## config.mk

```make
export PLATFORM = ihp-sg13g2
export DESIGN_NAME = mult_seq
export DESIGN_NICKNAME = d
export VERILOG_FILES = /design/src/rtl/mult_pkg.sv /design/src/rtl/twos_neg.sv /design/src/rtl/mult_seq.sv
export SDC_FILE = /design/constraint.sdc
export NUM_CORES = 1
export LEC_CHECK = 0
export ABC_AREA = 1
export BUFFER_PORTS_ARGS = -buffer_cell sg13g2_buf_2
export CORE_MARGIN = 24
export CORE_UTILIZATION = 64
export CTS_CLUSTER_DIAMETER = 150
export CTS_CLUSTER_SIZE = 6
export DETAILED_ROUTE_END_ITERATION = 10
export GPL_TIMING_DRIVEN = 0
export PLACE_DENSITY_LB_ADDON = 0.1
export SLEW_MARGIN = 0
export SYNTH_ARGS = -nofsm -noshare
export SYNTH_HDL_FRONTEND = slang
export SYNTH_HIERARCHICAL = 1
export SYNTH_SLANG_ARGS = --single-unit
export TNS_END_PERCENT = 50
```

## constraint.sdc

```tcl
create_clock -name clock -period 8.1 [get_ports clock]
set_clock_uncertainty 0.1 [all_clocks]
set_input_delay 1.215 -clock clock [delete_from_list [all_inputs] [get_ports clock]]
set_output_delay 1.215 -clock clock [all_outputs]
set_load 0.005 [all_outputs]
```

## src/rtl/mult_pkg.sv

```systemverilog
// Shared types and constants for the sequential shift-add multiplier.
package mult_pkg;

    typedef enum logic [1:0] {
        IDLE = 2'd0,
        RUN  = 2'd1,
        DONE = 2'd2
    } state_t;

    localparam int MULT_WIDTH = 32;

    function automatic int cnt_width(input int w);
        return (w > 1) ? $clog2(w) : 1;
    endfunction

    localparam int MULT_CNT_W = cnt_width(MULT_WIDTH);

endpackage

```

## src/rtl/twos_neg.sv

```systemverilog
// Conditional two's-complement negate: o_val = i_neg ? -i_val : i_val.
module twos_neg #(
    parameter int W = 32
) (
    input  logic [W-1:0] i_val,
    input  logic         i_neg,
    output logic [W-1:0] o_val
);

    assign o_val = i_neg ? (~i_val + W'(1)) : i_val;

endmodule

```

## src/rtl/mult_seq.sv

```systemverilog
// Sequential MULT/MULTU: one shift-add step per cycle over unsigned magnitudes,
// sign applied to the 2*WIDTH product as it is registered into hi/lo.
module mult_seq
    import mult_pkg::*;
#(
    parameter int WIDTH = MULT_WIDTH
) (
    input  logic             clock,
    input  logic             reset,
    input  logic             start,
    input  logic             is_signed,
    input  logic [WIDTH-1:0] multiplicand,
    input  logic [WIDTH-1:0] multiplier,
    output logic             busy,
    output logic             done,
    output logic [WIDTH-1:0] hi,
    output logic [WIDTH-1:0] lo
);

    localparam int CNT_W = (WIDTH == MULT_WIDTH) ? MULT_CNT_W : cnt_width(WIDTH);

    state_t               r_state;
    state_t               w_state_next;
    logic                 w_accept;
    logic                 w_step;
    logic                 w_last;

    logic [CNT_W-1:0]     r_cnt;
    logic                 r_signed;
    logic                 r_sign_xor;
    logic [WIDTH-1:0]     r_mcand;
    logic [WIDTH-1:0]     r_mplier;
    logic [2*WIDTH-1:0]   r_acc;
    logic [WIDTH-1:0]     r_hi;
    logic [WIDTH-1:0]     r_lo;

    logic [WIDTH-1:0]     w_mag_a;
    logic [WIDTH-1:0]     w_mag_b;
    logic [WIDTH:0]       w_sum;
    logic [2*WIDTH-1:0]   w_acc_next;
    logic [2*WIDTH-1:0]   w_product;

    // Magnitudes stay unsigned in WIDTH bits, so the most negative operand is exact.
    twos_neg #(.W(WIDTH)) u_neg_a (
        .i_val (multiplicand),
        .i_neg (is_signed & multiplicand[WIDTH-1]),
        .o_val (w_mag_a)
    );

    twos_neg #(.W(WIDTH)) u_neg_b (
        .i_val (multiplier),
        .i_neg (is_signed & multiplier[WIDTH-1]),
        .o_val (w_mag_b)
    );

    assign w_sum      = {1'b0, r_acc[2*WIDTH-1:WIDTH]}
                      + {1'b0, (r_mplier[0] ? r_mcand : {WIDTH{1'b0}})};
    assign w_acc_next = {w_sum, r_acc[WIDTH-1:1]};

    // Sign is applied to the step-(WIDTH-1) accumulator so hi/lo load in the same edge.
    twos_neg #(.W(2*WIDTH)) u_neg_p (
        .i_val (w_acc_next),
        .i_neg (r_signed & r_sign_xor),
        .o_val (w_product)
    );

    assign w_last = (r_cnt == CNT_W'(WIDTH-1));

    always_ff @(posedge clock or posedge reset) begin
        if (reset) begin
            r_state <= IDLE;
        end else begin
            r_state <= w_state_next;
        end
    end

    always_comb begin
        w_state_next = r_state;
        w_accept     = 1'b0;
        w_step       = 1'b0;
        case (r_state)
            IDLE: begin
                if (start) begin
                    w_accept     = 1'b1;
                    w_state_next = RUN;
                end
            end
            RUN: begin
                w_step = 1'b1;
                if (w_last) begin
                    w_state_next = DONE;
                end
            end
            DONE: begin
                if (start) begin
                    w_accept     = 1'b1;
                    w_state_next = RUN;
                end else begin
                    w_state_next = IDLE;
                end
            end
            default: w_state_next = IDLE;
        endcase
    end

    always_ff @(posedge clock or posedge reset) begin
        if (reset) begin
            r_cnt      <= '0;
            r_signed   <= 1'b0;
            r_sign_xor <= 1'b0;
            r_mcand    <= '0;
            r_mplier   <= '0;
            r_acc      <= '0;
            r_hi       <= '0;
            r_lo       <= '0;
        end else if (w_accept) begin
            r_cnt      <= '0;
            r_signed   <= is_signed;
            r_sign_xor <= multiplicand[WIDTH-1] ^ multiplier[WIDTH-1];
            r_mcand    <= w_mag_a;
            r_mplier   <= w_mag_b;
            r_acc      <= '0;
        end else if (w_step) begin
            r_cnt    <= r_cnt + CNT_W'(1);
            r_acc    <= w_acc_next;
            r_mplier <= r_mplier >> 1;
            if (w_last) begin
                {r_hi, r_lo} <= w_product;
            end
        end
    end

    assign busy = (r_state == RUN);
    assign done = (r_state == DONE);
    assign hi   = r_hi;
    assign lo   = r_lo;

endmodule
```

==> metrics.log, run 1 <==
INFO  metric number_of_max_slew_violations_in_the_final_report = 0
INFO  metric routed_via_density = approximately 6.1
INFO  metric post_synthesis_cell_area = about 22000 um^2
INFO  metric run_status = complete, but fails checks
INFO  metric path_class = reg2reg
INFO  metric net-switching-power = 0.00175 W
INFO  metric fin_cells = around 1.8k
INFO  metric vias = around 11k
INFO  metric finish.utilization = between 70 and 80%
INFO  metric avgSynthCellArea = between 10 and 15 um^2
INFO  metric numCtsBuffers = 49
INFO  metric worst_path_slowest_cell = sg13g2_dfrbpq_1
INFO  metric netlist-cell-type-count = 31
INFO  metric cts.htree.levels = 5
INFO  metric wl = 46.1 mm
INFO  metric drtPass1Iterations = 5
INFO  metric number_of_filler_instances_in_the_final_layout = around 1.5k
INFO  metric worst_slew_pin_slew = 0.316 ns
INFO  metric ys.warnings.count = 6
INFO  metric clkTransAtPathRegs = approximately 0.03 ns
INFO  metric power.sequential.fraction = 41.3%
INFO  metric drv.max_cap_violation_count = 0
INFO  metric period_share = 45.9%
INFO  metric ant_nets = 0
INFO  metric yosysSeqAreaShare = between 40% and 50%
INFO  metric postSynthNetCount = ~1.6k
INFO  metric area_share_of_the_leading_cell_type_in_the_synthesized_netlist = between 40% and 50%
INFO  metric static-leakage-power = roughly 680 nW
INFO  metric final.min_clock_period = ~3.7 ns
INFO  metric setup.worst_path.end_class = flop
INFO  metric post_cts.repair.setup_buffers = 0
INFO  metric dp.cells = about 1.7k
INFO  metric post_cts_hold_buffer_count = 0
INFO  metric global_route.overflow_total = 0
INFO  metric fp.dieH = between 200 and 250 um
INFO  metric cts_tree = done
INFO  metric gp_routability_congestion = between 0.5 and 0.6
INFO  metric num_tap_cells = 0
INFO  metric cts_sinks = 200
INFO  metric clock_network_power_share = between 10% and 20%
INFO  metric drt_drc_violations_left = 0
INFO  metric area.sequential = 9800 um^2
INFO  metric swShare = approximately a third
INFO  metric post_synth_inst_count = 1486
INFO  metric die-area = about 54000 um^2
INFO  metric hold_class = reg2reg
INFO  metric crit_fanout = 8
INFO  metric relative_slew_slack = between 80% and 90%
INFO  metric antenna_found_initial = 0
INFO  metric critPathLaunchType = flop
INFO  metric fanout_violations = 1
INFO  metric floorplan.core_area = around 33000 um^2
INFO  metric worst_path_largest_cell_delay = roughly 0.26 ns
INFO  metric number_of_rows_created_at_floorplan = 48
INFO  metric worst_ep_arrival_time = 3.87 ns
INFO  metric vdd_ir_drop_max = approximately 4.4 mV
INFO  metric power.internal = approximately 0.0034 W
INFO  metric fin_setup_tns = 0 ns
INFO  metric final_hold_viol_count = 0
INFO  metric violations = max-fanout violations
INFO  metric worstSkewPairLatency = around 0.38 ns
INFO  metric grt_first_pass_wirelength = between 70 and 80 mm
INFO  metric post_cts_resize_count = 0
INFO  metric first_global_vias = 10.8k
INFO  metric boundaryPins = roughly 130
INFO  metric initial_utilization = around 65%
INFO  metric library_cell_appearing_most_often_on_the_critical_path = sg13g2_nand2_2
INFO  metric largest_net_degree_at_the_start_of_global_routing = 17
INFO  metric required = roughly 8.3 ns
INFO  metric cts_root_buf = sg13g2_buf_8
INFO  metric die_width = between 200 and 250 um
INFO  metric most_common_cell_after_layout_fill_and_taps_aside = sg13g2_inv_1
INFO  metric routedWlPerCell = 26.1 um
INFO  metric ctsLongestPathBuffers = 3
INFO  metric multi_input_area = about 10000 um^2
INFO  metric synth_seq_cells = 200
INFO  metric fraction_of_layout_instances_using_a_drive_strength_above_1 = between 10 and 15%
INFO  metric synth_area_leader_cell = sg13g2_dfrbpq_1
INFO  metric antenna_cells_inserted = 0
INFO  metric post-dp-hpwl = approximately 37 mm
INFO  metric fmax = approximately 270 MHz
INFO  metric setup_viol_count_final = 0
INFO  metric final.hold.worst_slack = 0.195 ns
INFO  metric first_iter_violations = between 600 and 700
INFO  metric post_synth_main_area_contributors = sg13g2_dfrbpq_1 (45%), sg13g2_xnor2_1 (8.6%), sg13g2_o21ai_1 (6.9%)
INFO  metric groute.usage.overall = about 11%
INFO  metric most-common-layout-cells = sg13g2_inv_1 (233), sg13g2_dfrbpq_1 (200), sg13g2_nand2_1 (170)
INFO  metric power.share.combinational = 41.2%
INFO  metric power.density_cell_area = between 200 and 250 nW/um^2
INFO  metric io_buffers = roughly 130
INFO  metric grt_setup_unrepaired = false
INFO  metric syn2layout_area_growth = 15.7%
INFO  metric nets = about 1.8k
## worst max-delay path, delay by kind of cell (launching register included)
family / cells / cell delay [ns]
and+or+nand+nor: 28 / 2.23
AOI/OAI and AO/OA: 2 / 0.33
buffers and inverters: 2 / 0.29
DFF: 1 / 0.26
xor gates and xnor gates: 2 / 0.26
muxes: 1 / 0.13
## stage by stage
step                      total power, W  setup slack, ns  area [um^2]
after floorplan                  0.00358             3.19        21800
after global placement           0.00411             2.02        23000
after detailed placement         0.00420             4.42        23700
after CTS                        0.00510             4.40        25300
after global routing             0.00541             4.04        25300
final                            0.00511             4.38        25300
## worst paths after layout
kind                            slack (ns)           end    startpoint  cells past startpoint
worst min register to register        0.20  r_mplier[31]  r_mplier[31]                      2
worst max register to register        4.38        hi[31]   r_mplier[0]                     35
max in group asynchronous             5.90   r_mcand[27]         reset                      7
min in group asynchronous             1.25   r_mplier[3]         reset                      4
worst max-delay path                  4.38        hi[31]   r_mplier[0]                     35
worst min-delay path                  0.20  r_mplier[31]  r_mplier[31]                      2
## Yosys cell counts (all sizes together)
| cell | count |
|---|---|
| nand2b | 25 |
| or3 | 1 |
| mux2 | 74 |
| a21oi | 86 |
| nand4 | 14 |
| a22oi | 31 |
| a21o | 1 |
| o21ai | 166 |
| and3 | 2 |
| a221oi | 2 |
| buf | 58 |
| nand3b | 2 |
| dfrbpq | 200 |
| nor2 | 112 |
| nand2 | 223 |
| inv | 226 |
| xor2 | 13 |
| nor4 | 2 |
| xnor2 | 129 |
| and2 | 5 |
| nand3 | 46 |
| nor3 | 54 |
| nor2b | 14 |
## area by class of cell
class / count / share of cell area (%)
clock buffer: 49 / 5.95
clock inverter: 8 / 0.172
timing repair buffer: 225 / 7.42
buffer: 58 / 1.86
multi-input combinational: 1002 / 40.9
sequential: 200 / 38.8
inverter: 226 / 4.88
## power groups by stage
| stage | clock, W | combinational, W | sequential (W) |
|---|---|---|---|
| finish | 0.000894 | 0.00211 | 0.00211 |
| global placement | 0 | 0.00198 | 0.00214 |
| floorplan | 0 | 0.00148 | 0.00210 |
| CTS | 0.000893 | 0.00209 | 0.00211 |
| detailed placement | 0 | 0.00208 | 0.00212 |
| global route | 0.000934 | 0.00233 | 0.00214 |
## flip-flops by register name (all words and copies together) (netlist names)
register,cells
hi,32
lo,32
r_acc,63
r_cnt,5
r_mcand,32
r_mplier,32
r_sign_xor,1
r_signed,1
r_state,2
## metal layers
layer / track usage [%] / vias up / wire length [um]
Metal4: 0.176 / 0 / 1920
Metal5: 0 / - / 0
Metal3: 18.7 / 309 / 21400
Metal2: 27.1 / 4965 / 22800
Metal1: - / 5515 / -
## cell families after synthesis
family                    after synthesis  share of synthesized area, %
AOI/OAI and AO/OA                     286                          12.2
xor gates and xnor gates              142                          9.44
buffers and inverters                 284                          7.79
DFF                                   200                          44.9
muxes                                  74                          6.15
and+or+nand+nor                       500                          19.6
Power figures use the tool's default switching activity.
==> run 2: changes to the inputs <==
Settings changed: CORE_UTILIZATION 64 to 60.
Clock period 8.1 ns to 3.9 ns, I/O delays scaled along.
==> run 2 against run 1 <==
The flow still finishes with violations (max-fanout violations); total power rose by 110%; critical path depth did not move; worst hold slack lost 0.00075 ns; combinational power rose by 110%; first-iteration DRC count rose by 2.6%; design area rose by 0.26%; register-to-register slack got worse by 4.1 ns; die area up 5.3%; clock power up 110%; final cell count rose by 0.40%; count of clock-buffer cells in the layout stayed put; fmax up 2.1%.
==> metrics.log, run 2 (synthesis gave the netlist of run 1 again) <==
INFO  metric drv.max_cap_violation_count = 0 (unchanged)
INFO  metric number_of_rows_created_at_floorplan = 49 (+2.1%)
INFO  metric power.internal = 0.00700 W (+110%)
INFO  metric largest_register_ff_count = 63 (unchanged)
INFO  metric crit_fanout = 8 (unchanged)
INFO  metric fraction_of_layout_instances_using_a_drive_strength_above_1 = 14.7% (+0.11 points)
INFO  metric dp_slack = 0.140 ns (-4.28 ns)
INFO  metric power.density_cell_area = 421 nW/um^2 (+110%)
INFO  metric static-leakage-power = 774 nW (+14%)
INFO  metric post-dp-hpwl = 37.7 mm (+1.5%)
INFO  metric final.hold.worst_slack = 0.194 ns (-0.000751 ns)
INFO  metric drtPass1Iterations = 5 (unchanged)
INFO  metric fin_cells = 1775 (+0.40%)
INFO  metric cts_sinks = 200 (unchanged)
INFO  metric power.sequential.fraction = 41.2% (about the same)
INFO  metric vias = 10.8k (+0.065%)
INFO  metric grt_first_pass_wirelength = 72.8 mm (+1.1%)
INFO  metric cts_tree = done
INFO  metric clock_network_power_share = 17.4% (about the same)
INFO  metric fp.dieH = 239 um (+2.6%)
INFO  metric wirelength_metal2 = 22.9 mm (+0.45%)
INFO  metric most_common_cell_after_layout_fill_and_taps_aside = sg13g2_inv_1
INFO  metric initial_utilization = 61.9% (-3.4 points)
INFO  metric cts.htree.levels = 5 (unchanged)
INFO  metric worstSkewPairLatency = 0.38 ns (about the same)
INFO  metric period_share = 93.3% (+47 points)
INFO  metric finish.utilization = 71.8% (-3.8 points)
INFO  metric antenna_found_initial = 0 (unchanged)
INFO  metric totalPowerFinal = 0.0107 W (+110%)
INFO  metric global_route.overflow_total = 0 (unchanged)
INFO  metric worst_path_largest_cell_delay = 0.25 ns (about the same)
INFO  metric swShare = 34.3% (+0.11 points)
INFO  metric numCtsBuffers = 49 (unchanged)
INFO  metric ant_nets = 0 (unchanged)
INFO  metric fanout_violations = 1 (unchanged)
INFO  metric clkTransAtPathRegs = 0.03 ns (about the same)
INFO  metric most-common-layout-cells = sg13g2_inv_1 (232), sg13g2_dfrbpq_1 (200), sg13g2_nand2_1 (170)
INFO  metric groute.usage.overall = 10.7% (-0.60 points)
INFO  metric hold_class = reg2reg
INFO  metric detailroute.wirelength.metal3 = 21.7 mm (+1.4%)
INFO  metric die-area = 57000 um^2 (+5.3%)
INFO  metric registers.top_by_ff_count = r_acc
INFO  metric io_buffers = 133 (unchanged)
INFO  metric largest_net_degree_at_the_start_of_global_routing = 17 (unchanged)
INFO  metric run_status = complete, but fails checks
INFO  metric first_global_vias = 10.9k (+0.43%)
INFO  metric dr_wl_metal4 = 1.95 mm (+1.7%)
INFO  metric worst_path_slowest_cell = sg13g2_dfrbpq_1
INFO  metric final_hold_viol_count = 0 (unchanged)
INFO  metric gp_routability_congestion = 0.535 (-1.2%)
INFO  metric relative_slew_slack = 86.9% (-0.45 points)
INFO  metric violations = max-fanout violations
INFO  metric routed_via_density = 6.08 (-0.33%)
INFO  metric net-switching-power = 0.00366 W (+110%)
INFO  metric required = 4.06 ns (-4.20 ns)
INFO  metric setup.worst_path.end_class = flop
INFO  metric first_iter_violations = 627 (+2.6%)
INFO  metric cts_root_buf = sg13g2_buf_8
INFO  metric post_cts_hold_buffer_count = 0 (unchanged)
INFO  metric critPathLaunchType = flop
INFO  metric syn2layout_area_growth = 16.0%
INFO  metric die_width = 239 um (+2.6%)
INFO  metric wl = 46.6 mm (+0.99%)
INFO  metric nets = 1837 (+0.38%)
INFO  metric drt_drc_violations_left = 0 (unchanged)
INFO  metric setup_viol_count_final = 0 (unchanged)
INFO  metric library_cell_appearing_most_often_on_the_critical_path = sg13g2_nand2_2
INFO  metric routedWlPerCell = 26.2 um (+0.59%)
INFO  metric vdd_ir_drop_max = 14.0 mV (+220%)
INFO  metric fmax = 275 MHz (+2.1%)
INFO  metric worst_ep_arrival_time = 3.80 ns (-0.07 ns)
INFO  metric ctsLongestPathBuffers = 3 (unchanged)
INFO  metric fin_ws = 0.261 ns (-4.12 ns)
INFO  metric path_class = reg2reg
INFO  metric boundaryPins = 134 (unchanged)
INFO  metric dp.cells = 1711 (unchanged)
INFO  metric antenna_cells_inserted = 0 (unchanged)
INFO  metric number_of_filler_instances_in_the_final_layout = 1710 (+14%)
INFO  metric num_tap_cells = 0 (unchanged)
INFO  metric floorplan.core_area = 35300 um^2 (+5.5%)
INFO  metric number_of_max_slew_violations_in_the_final_report = 0 (unchanged)
INFO  metric final.min_clock_period = 3.64 ns (-0.0765 ns)
INFO  metric worst_slew_pin_slew = 0.328 ns (+0.0113 ns)
INFO  metric power.share.combinational = 41.5% (+0.3 points)
-- run 2: path summary, 6_finish.rpt --
check | cells after the start | start | end | slack (ns)
max | 35 | r_mplier[0] | hi[31] | 0.26
max in group asynchronous | 7 | reset | lo[30] | 2.36
min in group asynchronous | 4 | reset | r_mcand[6] | 0.68
min reg2reg | 2 | r_acc[62] | r_acc[62] | 0.19
min | 2 | r_acc[62] | r_acc[62] | 0.19
max reg2reg | 35 | r_mplier[0] | hi[31] | 0.26
-- run 2: timing repair --
| item | 4_1_cts | 5_1_grt |
|---|---|---|
| resized for setup | 0 | 2 |
| setup buffers | 0 | 7 |
| endpoints found under the setup margin | 0 | 4 |
-- run 2: per-layer routing --
layer | track usage, % | vias to the layer above | share of wire [%]
Metal5 | 0 | - | 0.032
Metal2 | 25.3 | 4932 | 49
Metal3 | 17.9 | 328 | 47
Metal1 | - | 5534 | -
Metal4 | 0.347 | 2 | 4.2
-- run 2: critical path, delay by kind of cell, from the launching register on --
family | cells | cell delay [ns]
compound gates | 3 | 0.37
xor+xnor | 2 | 0.32
buf+inv | 3 | 0.37
flops | 1 | 0.25
mux | 1 | 0.13
simple gates | 26 | 2.01
-- run 2: through the flow --
stage	cell area, um^2	TNS (ns)
after floorplan	21800	0
after global placement	23100	0
after detailed placement	23700	0
after CTS	25300	0
after global routing	25300	-0.0397
final	25300	0
-- run 2: final cells by class --
class	count	area [um^2]	area share, %
Timing Repair Buffer	232	1930	7.61
Sequential cell	200	9800	38.7
Clock buffer	49	1500	5.94
Multi-Input combinational cell	1002	10400	40.9
Inverter	226	1230	4.87
Buffer	58	470	1.86
Clock inverter	8	43.5	0.172
-- run 2: power by group through the flow --
stage / Sequential, W / Clock, W / Combinational (W)
2_1_floorplan: 0.00433 / 0 / 0.00308
3_3_place_gp: 0.00442 / 0 / 0.00411
3_5_place_dp: 0.00441 / 0 / 0.00433
4_1_cts: 0.00439 / 0.00186 / 0.00436
5_1_grt: 0.00445 / 0.00195 / 0.00492
6_report: 0.00439 / 0.00185 / 0.00442
==> run 3: changes to the inputs <==
Settings changed: ABC_AREA 1 to default, CORE_UTILIZATION 60 to 61.
==> run 3 against run 2 <==
The run still ends with max-fanout violations unresolved; combinational power increased by 8.1%; routed wire length increased by 18%; design area increased by 11%; count of clock-buffer cells in the layout unchanged; final cell count increased by 6.8%; die area increased by 7.9%; clock power about the same; global-route usage increased by 0.98 points; total power increased by 3.8%; register-to-register slack got worse by 0.09 ns; area after synthesis increased by 12%; non-clock buffer count increased by 102.
==> metrics.log, run 3 <==
INFO  metric drtPass1Iterations = 5 (unchanged)
INFO  metric synth_comb_area_leader = simple AND/OR/NAND/NOR gates
INFO  metric nets = 1957 (+6.5%)
INFO  metric multi_input_area = 12800 um^2 (+23%)
INFO  metric period_share = 95.7% (+2.4 points)
INFO  metric post_synthesis_cell_area = 24400 um^2 (+12%)
INFO  metric relative_slew_slack = 80.9% (-6.0 points)
INFO  metric antenna_cells_inserted = 0 (unchanged)
INFO  metric clkTransAtPathRegs = 0.04 ns (about the same)
INFO  metric ff2ff_setup_slack = 0.17 ns (-0.09 ns)
INFO  metric floorplan.core_area = 39200 um^2 (+11%)
INFO  metric final_hold_viol_count = 0 (unchanged)
INFO  metric avgSynthCellArea = 15.5 um^2 (+5.5%)
INFO  metric syn2layout_area_growth = 15.4%
INFO  metric fin_setup_tns = 0 ns (unchanged)
INFO  metric gp_routability_congestion = 0.534 (about the same)
INFO  metric ctsLongestPathBuffers = 3 (unchanged)
INFO  metric num_tap_cells = 0 (unchanged)
INFO  metric grt_first_pass_wirelength = 84.6 mm (+16%)
INFO  metric reg2reg_from = r_mplier[0]
INFO  metric gr-usage-metal4 = 0.836% (+0.49 points)
INFO  metric dominantRegCellSynth = sg13g2_dfrbpq_1
INFO  metric most-common-layout-cells = sg13g2_buf_1 (209), sg13g2_dfrbpq_1 (200), sg13g2_nand2_1 (186)
INFO  metric post-dp-hpwl = 43.3 mm (+15%)
INFO  metric cts_tree = done
INFO  metric number_of_filler_instances_in_the_final_layout = 1840 (+7.6%)
INFO  metric first_iter_violations = 811 (+29%)
INFO  metric hold_class = reg2reg
INFO  metric synth_seq_cells = 200 (unchanged)
INFO  metric gr-usage-metal2 = 27.8% (+2.4 points)
INFO  metric final.min_clock_period = 3.73 ns (+0.0946 ns)
INFO  metric fmax = 268 MHz (-2.5%)
INFO  metric largest_net_degree_at_the_start_of_global_routing = 17 (unchanged)
INFO  metric ys.warnings.count = 6 (unchanged)
INFO  metric post_synth_inst_count = 1574 (+5.9%)
INFO  metric area.sequential = 9800 um^2 (unchanged)
INFO  metric worst_slew_pin_slew = 0.478 ns (+0.150 ns)
INFO  metric most_common_cell_after_layout_fill_and_taps_aside = sg13g2_buf_1
INFO  metric path_class = reg2reg
INFO  metric endpoint = hi[31]
INFO  metric first_global_vias = 12.1k (+11%)
INFO  metric antenna_found_initial = 0 (unchanged)
INFO  metric netlist-cell-type-count = 36 (+16%)
INFO  metric post_synth_main_area_contributors = sg13g2_dfrbpq_1 (40%), sg13g2_xnor2_1 (9.8%), sg13g2_mux2_1 (6.8%)
INFO  metric groute.layer.metal3.usage = 19.0% (+1.1 points)
INFO  metric setup.worst_path.end_class = flop
INFO  metric drt_drc_violations_left = 0 (unchanged)
INFO  metric worst_ep_arrival_time = 3.89 ns (+0.09 ns)
INFO  metric number_of_max_slew_violations_in_the_final_report = 0 (unchanged)
INFO  metric synth.most_common_cell = sg13g2_dfrbpq_1
INFO  metric run_status = complete, but fails checks
INFO  metric global_route.overflow_total = 0 (unchanged)
INFO  metric netlist_top_cells_count = sg13g2_dfrbpq_1 (200), sg13g2_nand2_1 (186), sg13g2_o21ai_1 (169)
INFO  metric critPathLaunchType = flop
INFO  metric post_synth_and_or_nand_nor_area_fraction = 19.4% (-0.21 points)
INFO  metric number_of_rows_created_at_floorplan = 52 (+6.1%)
INFO  metric largest_register_ff_count = 63 (unchanged)
INFO  metric boundaryPins = 134 (unchanged)
INFO  metric yosysSeqAreaShare = 40.1% (-4.7 points)
INFO  metric wl = 55.2 mm (+18%)
INFO  metric required = 4.06 ns (about the same)
INFO  metric cts_root_buf = sg13g2_buf_8
INFO  metric startpoint = r_mplier[0]
INFO  metric registers.top_by_ff_count = r_acc
INFO  metric vdd_ir_drop_max = 7.58 mV (-46%)
INFO  metric path_depth_of_the_worst_reg2reg_path = 21 (-40%)
INFO  metric postSynthNetCount = 1642 (+5.7%)
INFO  metric fp.dieH = 248 um (+3.9%)
INFO  metric drv.max_cap_violation_count = 0 (unchanged)
INFO  metric violations = max-fanout violations
INFO  metric worst_r2r_endpoint = hi[31]
INFO  metric cts.htree.levels = 5 (unchanged)
INFO  metric synth_area_leader_cell = sg13g2_dfrbpq_1
INFO  metric top_usage_layer = Metal2
INFO  metric area_share_of_the_leading_cell_type_in_the_synthesized_netlist = 40.1% (-4.7 points)
INFO  metric die_width = 248 um (+3.9%)
INFO  metric routed_via_density = 6.48 (+6.6%)
INFO  metric routedWlPerCell = 29.1 um (+11%)
INFO  metric worstSkewPairLatency = 0.38 ns (about the same)
INFO  metric io_buffers = 133 (unchanged)
INFO  metric cts_sinks = 200 (unchanged)
INFO  metric crit_fanout = 8 (unchanged)
INFO  metric setup_viol_count_final = 0 (unchanged)
INFO  metric vias = 12.3k (+14%)
INFO  metric final.hold.worst_slack = 0.188 ns (-0.00676 ns)
INFO  metric fraction_of_layout_instances_using_a_drive_strength_above_1 = 13.5% (-1.2 points)
INFO  metric synthXorXnorAreaFrac = 11.3% (+1.9 points)
INFO  metric ant_nets = 0 (unchanged)
INFO  metric fanout_violations = 1 (unchanged)
INFO  metric synth-compound-area-share = 14.6% (+2.4 points)
INFO  metric numCtsBuffers = 49 (unchanged)
INFO  metric initial_utilization = 62.2% (+0.31 points)
INFO  metric synth.mux.area_fraction = 6.92% (+0.77 points)
INFO  metric static-leakage-power = 876 nW (+13%)
INFO  metric die-area = 61500 um^2 (+7.9%)
INFO  metric power.density_cell_area = 393 nW/um^2 (-6.7%)
INFO  metric groute.usage.overall = 11.7% (+0.98 points)
## run 3: cell count changes in the layout (fill, tap and decap cells not counted), moves of 38 or more
cell / before / now
sg13g2_inv_1: 232 / 84
sg13g2_a22oi_1: 31 / 103
sg13g2_or2_1: 0 / 58
sg13g2_buf_1: 152 / 209
sg13g2_nand2_2: 53 / 0
sg13g2_a21oi_1: 86 / 47
sg13g2_nor2_1: 109 / 71
## run 3: worst max-delay path, cell delays in order (launching register included)
cell             delay (ns)
sg13g2_dfrbpq_1        0.19
sg13g2_buf_8           0.09
sg13g2_buf_8           0.07
sg13g2_buf_1           0.18
sg13g2_buf_2           0.14
sg13g2_buf_2           0.15
sg13g2_and2_1          0.12
sg13g2_a221oi_1        0.30
sg13g2_o21ai_1         0.12
sg13g2_buf_2           0.12
sg13g2_a221oi_1        0.25
sg13g2_o21ai_1         0.19
sg13g2_and2_1          0.12
sg13g2_buf_8           0.08
sg13g2_a22oi_1         0.08
sg13g2_xnor2_1         0.20
sg13g2_or4_1           0.26
sg13g2_nor4_2          0.21
sg13g2_nand3_1         0.13
sg13g2_o21ai_1         0.14
sg13g2_xnor2_1         0.23
sg13g2_mux2_1          0.14
## run 3: routing by layer
metal | wire length, um | share of wire, %
Metal5 | 177 | 0.32
Metal4 | 3090 | 5.6
Metal3 | 24900 | 45
Metal2 | 27000 | 49
## run 3: worst min-delay path by stage
stage,start,endpoint,slack (ns),depth (start not counted)
after floorplan,r_sign_xor,r_sign_xor,0.16,2
after global placement,r_sign_xor,r_sign_xor,0.17,2
after detailed placement,r_sign_xor,r_sign_xor,0.18,2
after CTS,r_sign_xor,r_sign_xor,0.19,2
after global routing,r_mplier[21],r_mplier[21],0.20,2
final,r_mplier[21],r_mplier[21],0.19,2
## run 3: kinds of logic (layout without fill, tap and decap cells)
group,count (synthesis),count (layout)
simple gates,529,529
compound gates,356,356
buf+inv,206,527
flops,200,200
xor+xnor,190,190
mux,93,93
## run 3: stage by stage
step / std cells / utilization (%) / power (W) / instance area [um^2] / setup slack, ns
2_1_floorplan: 1574 / - / 0.00776 / 24400 / 1.03
3_3_place_gp: 1707 / 65.3 / 0.00882 / 25600 / 0.428
3_5_place_dp: 1824 / 67.4 / 0.00908 / 26500 / -0.0821
4_1_cts: 1881 / 71.4 / 0.0110 / 28000 / -0.0431
5_1_grt: 1895 / 71.8 / 0.0117 / 28200 / -0.0181
6_report: 1895 / 71.8 / 0.0111 / 28200 / 0.166
## run 3: layout make-up
type / instances / share of cell area [%]
Timing Repair Buffer: 264 / 7.75
Inverter: 78 / 1.52
Sequential cell: 200 / 34.8
Buffer: 128 / 5.13
Multi-Input combinational cell: 1168 / 45.3
Clock buffer: 49 / 5.34
Clock inverter: 8 / 0.155
## run 3: repair_timing
item	CTS	global route
gates resized for setup	1	5
setup endpoints to repair	10	24
hold buffers	0	0
setup buffers	0	14
pin swaps	2	8
## run 3: where the power goes
group	total, W	internal, W	switching [W]
clock	0.00188	0.00122	0.000659
sequential	0.00441	0.00403	0.000381
combinational	0.00478	0.00211	0.00266
total	0.0111	0.00736	0.00370
